File: src/rtl/parking_pkg.sv
// Shared definitions for the parking gate controller.
//   lane_state_t  : per-lane barrier FSM state
//   OPEN_MIN_DEF  : default first minute of the day entry is allowed (08:00)
//   CLOSE_MIN_DEF : default first minute of the day entry is refused again (20:00)
//   CNT_W         : width of the per-lane pass-timeout counter
package parking_pkg;

    localparam int unsigned OPEN_MIN_DEF  = 480;
    localparam int unsigned CLOSE_MIN_DEF = 1200;
    localparam int unsigned CNT_W         = 8;

    typedef enum logic [2:0] {
        IDLE  = 3'd0,
        CHECK = 3'd1,
        DENY  = 3'd2,
        OPEN  = 3'd3,
        CLOSE = 3'd4
    } lane_state_t;

endpackage

File: src/rtl/parking_lane.sv
// One barrier lane: request handshake, grant check, open window with
// pass-timeout, and close/re-arm. The grant decision comes from outside.
// Ports:
//   clk, rst_n      : clock, async active-low reset
//   i_req           : car present on the loop
//   i_is_uni        : badge class, latched when the request is accepted
//   i_pass          : car has driven through the barrier
//   i_grant         : grant decision, sampled in CHECK only
//   o_open          : registered barrier drive, 1 only in OPEN
//   o_event_c       : one-cycle pass event (combinational from state + pass)
//   o_timeout_c     : one-cycle timeout pulse (combinational from state + counter)
//   o_denied        : registered pulse on the first DENY cycle
//   o_cls           : latched class, stable from CHECK until the next request
module parking_lane
    import parking_pkg::*;
#(
    parameter int unsigned PASS_TIMEOUT = 16
) (
    input  logic clk,
    input  logic rst_n,
    input  logic i_req,
    input  logic i_is_uni,
    input  logic i_pass,
    input  logic i_grant,
    output logic o_open,
    output logic o_event_c,
    output logic o_timeout_c,
    output logic o_denied,
    output logic o_cls
);

    localparam logic [CNT_W-1:0] CNT_LAST = CNT_W'(PASS_TIMEOUT - 1);

    lane_state_t      r_state;
    lane_state_t      w_next;
    logic [CNT_W-1:0] r_cnt;
    logic             r_cls;
    logic             r_open;
    logic             r_denied;
    logic             w_event;
    logic             w_timeout;

    // State, counter, class latch and registered outputs
    always_ff @(posedge clk or negedge rst_n) begin
        if (!rst_n) begin
            r_state  <= IDLE;
            r_cnt    <= '0;
            r_cls    <= 1'b0;
            r_open   <= 1'b0;
            r_denied <= 1'b0;
        end else begin
            r_state  <= w_next;
            r_open   <= (w_next == OPEN);
            r_denied <= (r_state == CHECK) && !i_grant;
            if (r_state == IDLE && i_req) begin
                r_cnt <= '0;
                r_cls <= i_is_uni;
            end else if (r_state == OPEN) begin
                r_cnt <= r_cnt + CNT_W'(1);
            end
        end
    end

    // Next state and event/timeout decode; pass beats timeout
    always_comb begin
        w_next    = r_state;
        w_event   = 1'b0;
        w_timeout = 1'b0;
        case (r_state)
            IDLE:  if (i_req) w_next = CHECK;
            CHECK: w_next = i_grant ? OPEN : DENY;
            DENY:  if (!i_req) w_next = IDLE;
            OPEN: begin
                if (i_pass) begin
                    w_event = 1'b1;
                    w_next  = CLOSE;
                end else if (r_cnt == CNT_LAST) begin
                    w_timeout = 1'b1;
                    w_next    = CLOSE;
                end
            end
            // Hold until the loop and pass sensor clear so one car yields one event
            CLOSE: if (!i_req && !i_pass) w_next = IDLE;
            default: w_next = IDLE;
        endcase
    end

    assign o_open      = r_open;
    assign o_event_c   = w_event;
    assign o_timeout_c = w_timeout;
    assign o_denied    = r_denied;
    assign o_cls       = r_cls;

endmodule

File: src/rtl/parking_gate_ctrl.sv
// Parking gate controller: independent entry and exit barrier lanes.
// Entry is granted inside opening hours when a suitable space is free;
// exit is always granted.
// Ports:
//   clk, rst_n                             : clock, async active-low reset
//   timer[31:0]                            : minute of day
//   arr_req, arr_is_uni, entry_pass        : entry loop, class, pass sensor
//   dep_req, dep_is_uni, exit_pass         : exit loop, class, pass sensor
//   uni_is_vacated_space, is_vacated_space : vacancy flags
//   entry_open, exit_open                  : barrier drives
//   car_entered/is_uni_car_entered         : entry event and class
//   car_exited/is_uni_car_exited           : exit event and class
//   entry_denied, entry_timeout, exit_timeout : status pulses
module parking_gate_ctrl
    import parking_pkg::*;
#(
    parameter int unsigned PASS_TIMEOUT = 16,
    parameter int unsigned OPEN_MIN     = OPEN_MIN_DEF,
    parameter int unsigned CLOSE_MIN    = CLOSE_MIN_DEF
) (
    input  logic        clk,
    input  logic        rst_n,
    input  logic [31:0] timer,
    input  logic        arr_req,
    input  logic        arr_is_uni,
    input  logic        dep_req,
    input  logic        dep_is_uni,
    input  logic        entry_pass,
    input  logic        exit_pass,
    input  logic        uni_is_vacated_space,
    input  logic        is_vacated_space,
    output logic        entry_open,
    output logic        exit_open,
    output logic        car_entered,
    output logic        is_uni_car_entered,
    output logic        car_exited,
    output logic        is_uni_car_exited,
    output logic        entry_denied,
    output logic        entry_timeout,
    output logic        exit_timeout
);

    logic w_in_hours;
    logic w_entry_cls;
    logic w_entry_grant;
    logic w_exit_denied_unused;

    // A uni car may use a uni space or any general space; others need a general space
    assign w_in_hours    = (timer >= 32'(OPEN_MIN)) && (timer < 32'(CLOSE_MIN));
    assign w_entry_grant = w_in_hours &&
                           ((w_entry_cls && uni_is_vacated_space) || is_vacated_space);

    parking_lane #(
        .PASS_TIMEOUT (PASS_TIMEOUT)
    ) u_entry_lane (
        .clk         (clk),
        .rst_n       (rst_n),
        .i_req       (arr_req),
        .i_is_uni    (arr_is_uni),
        .i_pass      (entry_pass),
        .i_grant     (w_entry_grant),
        .o_open      (entry_open),
        .o_event_c   (car_entered),
        .o_timeout_c (entry_timeout),
        .o_denied    (entry_denied),
        .o_cls       (w_entry_cls)
    );

    parking_lane #(
        .PASS_TIMEOUT (PASS_TIMEOUT)
    ) u_exit_lane (
        .clk         (clk),
        .rst_n       (rst_n),
        .i_req       (dep_req),
        .i_is_uni    (dep_is_uni),
        .i_pass      (exit_pass),
        .i_grant     (1'b1),
        .o_open      (exit_open),
        .o_event_c   (car_exited),
        .o_timeout_c (exit_timeout),
        .o_denied    (w_exit_denied_unused),
        .o_cls       (is_uni_car_exited)
    );

    assign is_uni_car_entered = w_entry_cls;

endmodule

File: config.mk
export PLATFORM = asap7
export DESIGN_NAME = parking_gate_ctrl
export DESIGN_NICKNAME = d
export VERILOG_FILES = /design/src/rtl/parking_pkg.sv /design/src/rtl/parking_lane.sv /design/src/rtl/parking_gate_ctrl.sv
export SDC_FILE = /design/constraint.sdc
export NUM_CORES = 1
export LEC_CHECK = 0
export BUFFER_PORTS_ARGS = -buffer_cell BUFx2_ASAP7_75t_R
export CAP_MARGIN = 0
export CORE_ASPECT_RATIO = 1.25
export CORE_MARGIN = 2
export CORE_UTILIZATION = 40
export CORNER = BC
export DETAILED_ROUTE_END_ITERATION = 16
export SYNTH_ARGS = -nofsm -noshare
export SYNTH_HDL_FRONTEND = slang
export SYNTH_HIERARCHICAL = 1
export SYNTH_MINIMUM_KEEP_SIZE = 0
export SYNTH_SLANG_ARGS = --single-unit
File: constraint.sdc
# times in ps, capacitances in fF
create_clock -name clk -period 483 [get_ports clk]
set_input_delay 72.45 -clock clk [delete_from_list [all_inputs] [get_ports clk]]
set_output_delay 72.45 -clock clk [all_outputs]
set_load 1 [all_outputs]
==> parameters.txt <==
Parameter                              Value

Run status
  Status    completed

Clock tree
  Clock tree from TritonCTS    built
  Number of buffers inserted by post-CTS setup repair    0
  Clock transition time at the flip-flop clock pins of the worst setup and hold paths    32 ps
  CTS Hold Bufs    0
  Inserted Clock Buffers    3
  Clock Path Buffers    2
  Number of gates resized after CTS    0
  CTS Sinks    27
  Number of levels in the clock H-tree    1
  Root Buffer Master    BUFx2_ASAP7_75t_R
  Insertion delay to the later sink of the worst-skew pair    37 ps

Final layout
  Diodes inserted    0
  Nets    274
  Storage cell area    10.2 um2
  Share of final-layout standard cells stronger than drive strength 1    0.368
  Filler Cells Inserted    317
  Multi-input gate area in the final layout    12.1 um2
  Layout Area Growth over Synthesis    26.0%
  Final standard cell utilization of the core    0.524

STA
  Max Clock Skew    3.55 ps
  Timing-limited maximum frequency    3790 MHz
  Setup repair after global routing missed its margin    no
  Clock period minus final worst setup slack    264 ps
  Final Hold Fails    0
  Number of setup violations in the final report    0
  Final worst path period share    0.547
  Relative slew slack    0.708
  Setup tns final    0 ps
  Pins Over Slew Limit    0
  Worst-margin pin slew    93.6 ps

Critical path
  Worst Setup Start Kind    register
  Crit path largest cell delay    71 ps
  Endpoint kind of the worst setup timing path    output port
  Crit path cell chain    INVx1 > AND3x1 > AND3x1 > BUFx2
  Class of the most critical setup path    reg -> out
  Max FO, Critical Path    12
  CP dominant cell by count    AND3x1_ASAP7_75t_R
  Critical Path Slowest Stage Cell    DFFASRHQNx1_ASAP7_75t_R
  Data required time at the worst endpoint    411 ps
  CP Data Arrival Time    192 ps

Hold path
  Worst hold-check path type    in -> async

Power and ir drop
  Int Power    0.000152 W
  Worst vdd ir    1.83 mV
  Sequential share of power    0.455
  Clock power frac    0.137
  Cell area power density    8750 nW/um2
  Power spent charging and discharging nets    0.000109 W
  Comb pwr share    0.408
  Overall Power    0.000261 W
  Leak pwr    13.7 nW
  Net Sw Frac    0.418

Die
  Chip Width    10.9 um
  Std-Cell Rows    31
  # IOs    51
  Placeable Area    56.9 um2
  Die Span Y    12.6 um
  Floorplan die area    137 um2
  Initial core utilization    0.416

Global routing
  First-pass GRT wire length    784 um
  Number of global-route vias before repair    1713
  Global-route congestion overflow total    0
  Global Route Usage Sum    0.0426
  Largest net degree at the start of global routing    28

Drt
  Vias per std cell    5.94
  Iteration count of the initial detailed-routing pass    4
  WL/cell    1.63 um
  DRT iter0 DRCs    86
  Post-route DRC violation count    0
  Routed via count    1740
  Final wirelength    479 um
  Number of routed nets with antenna violations    0

Placement
  Routability Congestion    0.564
  Detailed placement HPWL    384 um
  Number of buffers inserted by port buffering    46

Run
  Number of max-cap violations    0

Logic synthesis
  Synthesized netlist cell count    161
  Number of warnings printed during yosys synthesis    34
  Mapped Avg Cell Area    0.147 um2
  Area of the mapped netlist    23.7 um2
[path summary, 6_finish.rpt]
path | start | to | slack [ps] | cells after the start
min in group clk | dep_is_uni | u_exit_lane/o_cls | 45 | 2
max in group asynchronous | rst_n | u_exit_lane/r_cnt[2] | 417 | 1
hold / removal | rst_n | u_exit_lane/r_cnt[7] | 42 | 1
setup reg to reg | u_entry_lane/o_cls | u_entry_lane/r_state[0] | 275 | 7
setup / recovery | u_entry_lane/r_state[0] | entry_timeout | 219 | 4
hold reg to reg | u_entry_lane/r_cnt[7] | u_entry_lane/r_cnt[7] | 52 | 3
[state kept, by name (all words and copies together) (netlist names)]
register,count
u_exit_lane/r_state,3
u_entry_lane/r_cnt,8
u_exit_lane/o_open,1
u_entry_lane/o_cls,1
u_exit_lane/r_cnt,8
u_entry_lane/o_open,1
u_exit_lane/o_cls,1
u_entry_lane/r_state,3
u_entry_lane/o_denied,1
[final cells by class]
type / count / share of cell area
multi-input combinational: 108 / 0.406
tie: 29 / 0.0425
clock buffer: 4 / 0.00977
sequential: 27 / 0.343
timing repair buffer: 46 / 0.112
tap: 62 / 0.0606
inverter: 17 / 0.0259
[power groups by stage]
| stage | registers [W] | clock network (W) | logic (W) |
|---|---|---|---|
| 2_1_floorplan | 0.000104 | 0 | 0.000103 |
| 3_3_place_gp | 0.000121 | 0 | 0.000107 |
| 3_5_place_dp | 0.000121 | 0 | 0.000107 |
| 4_1_cts | 0.000119 | 0.0000369 | 0.000107 |
| 5_1_grt | 0.000121 | 0.0000397 | 0.000113 |
| 6_report | 0.000119 | 0.0000358 | 0.000107 |
[per-stage QoR]
stage / cells / setup slack (ps) / cell area [um2] / hold slack [ps]
after detailed placement: 289 / 236 / 29.6 / 51.9
after global placement: 289 / 236 / 29.6 / 51.2
after global routing: 293 / 208 / 29.8 / 41.1
final: 293 / 219 / 29.8 / 41.6
after floorplan: 187 / 254 / 24.8 / 48.7
after CTS: 293 / 216 / 29.8 / 43.3
[layout by cell type (no fill, tap or decap), drive strengths merged]
cell type / n
TIEHI: 29
NOR3: 4
OAI21: 2
AND4: 6
OR3: 9
NAND2: 6
OR2: 5
AO21: 8
OR4: 13
INV: 17
NOR2: 16
OA211: 2
AND3: 6
AOI211: 3
AO221: 2
XNOR2: 14
DFFASRHQN: 27
AOI21: 3
AND2: 2
BUF: 50
OR5: 7
[metal layers]
| metal | vias up | routed length [um] | GRT usage |
|---|---|---|---|
| M1 | 674 | - | - |
| M2 | 917 | 154 | 0.0783 |
| M3 | 96 | 224 | 0.0828 |
| M4 | 51 | 38 | 0.0146 |
| M5 | 2 | 60 | 0.0343 |
| M6 | 0 | 0 | 0 |
| M7 | - | 0 | 0 |
[critical path: cells and delay by family, from the launching register on]
| kind | cells | cell delay [ps] |
|---|---|---|
| flops | 1 | 71 |
| simple gates | 2 | 43 |
| buf+inv | 2 | 39 |
(Power assumes the default switching activity.)
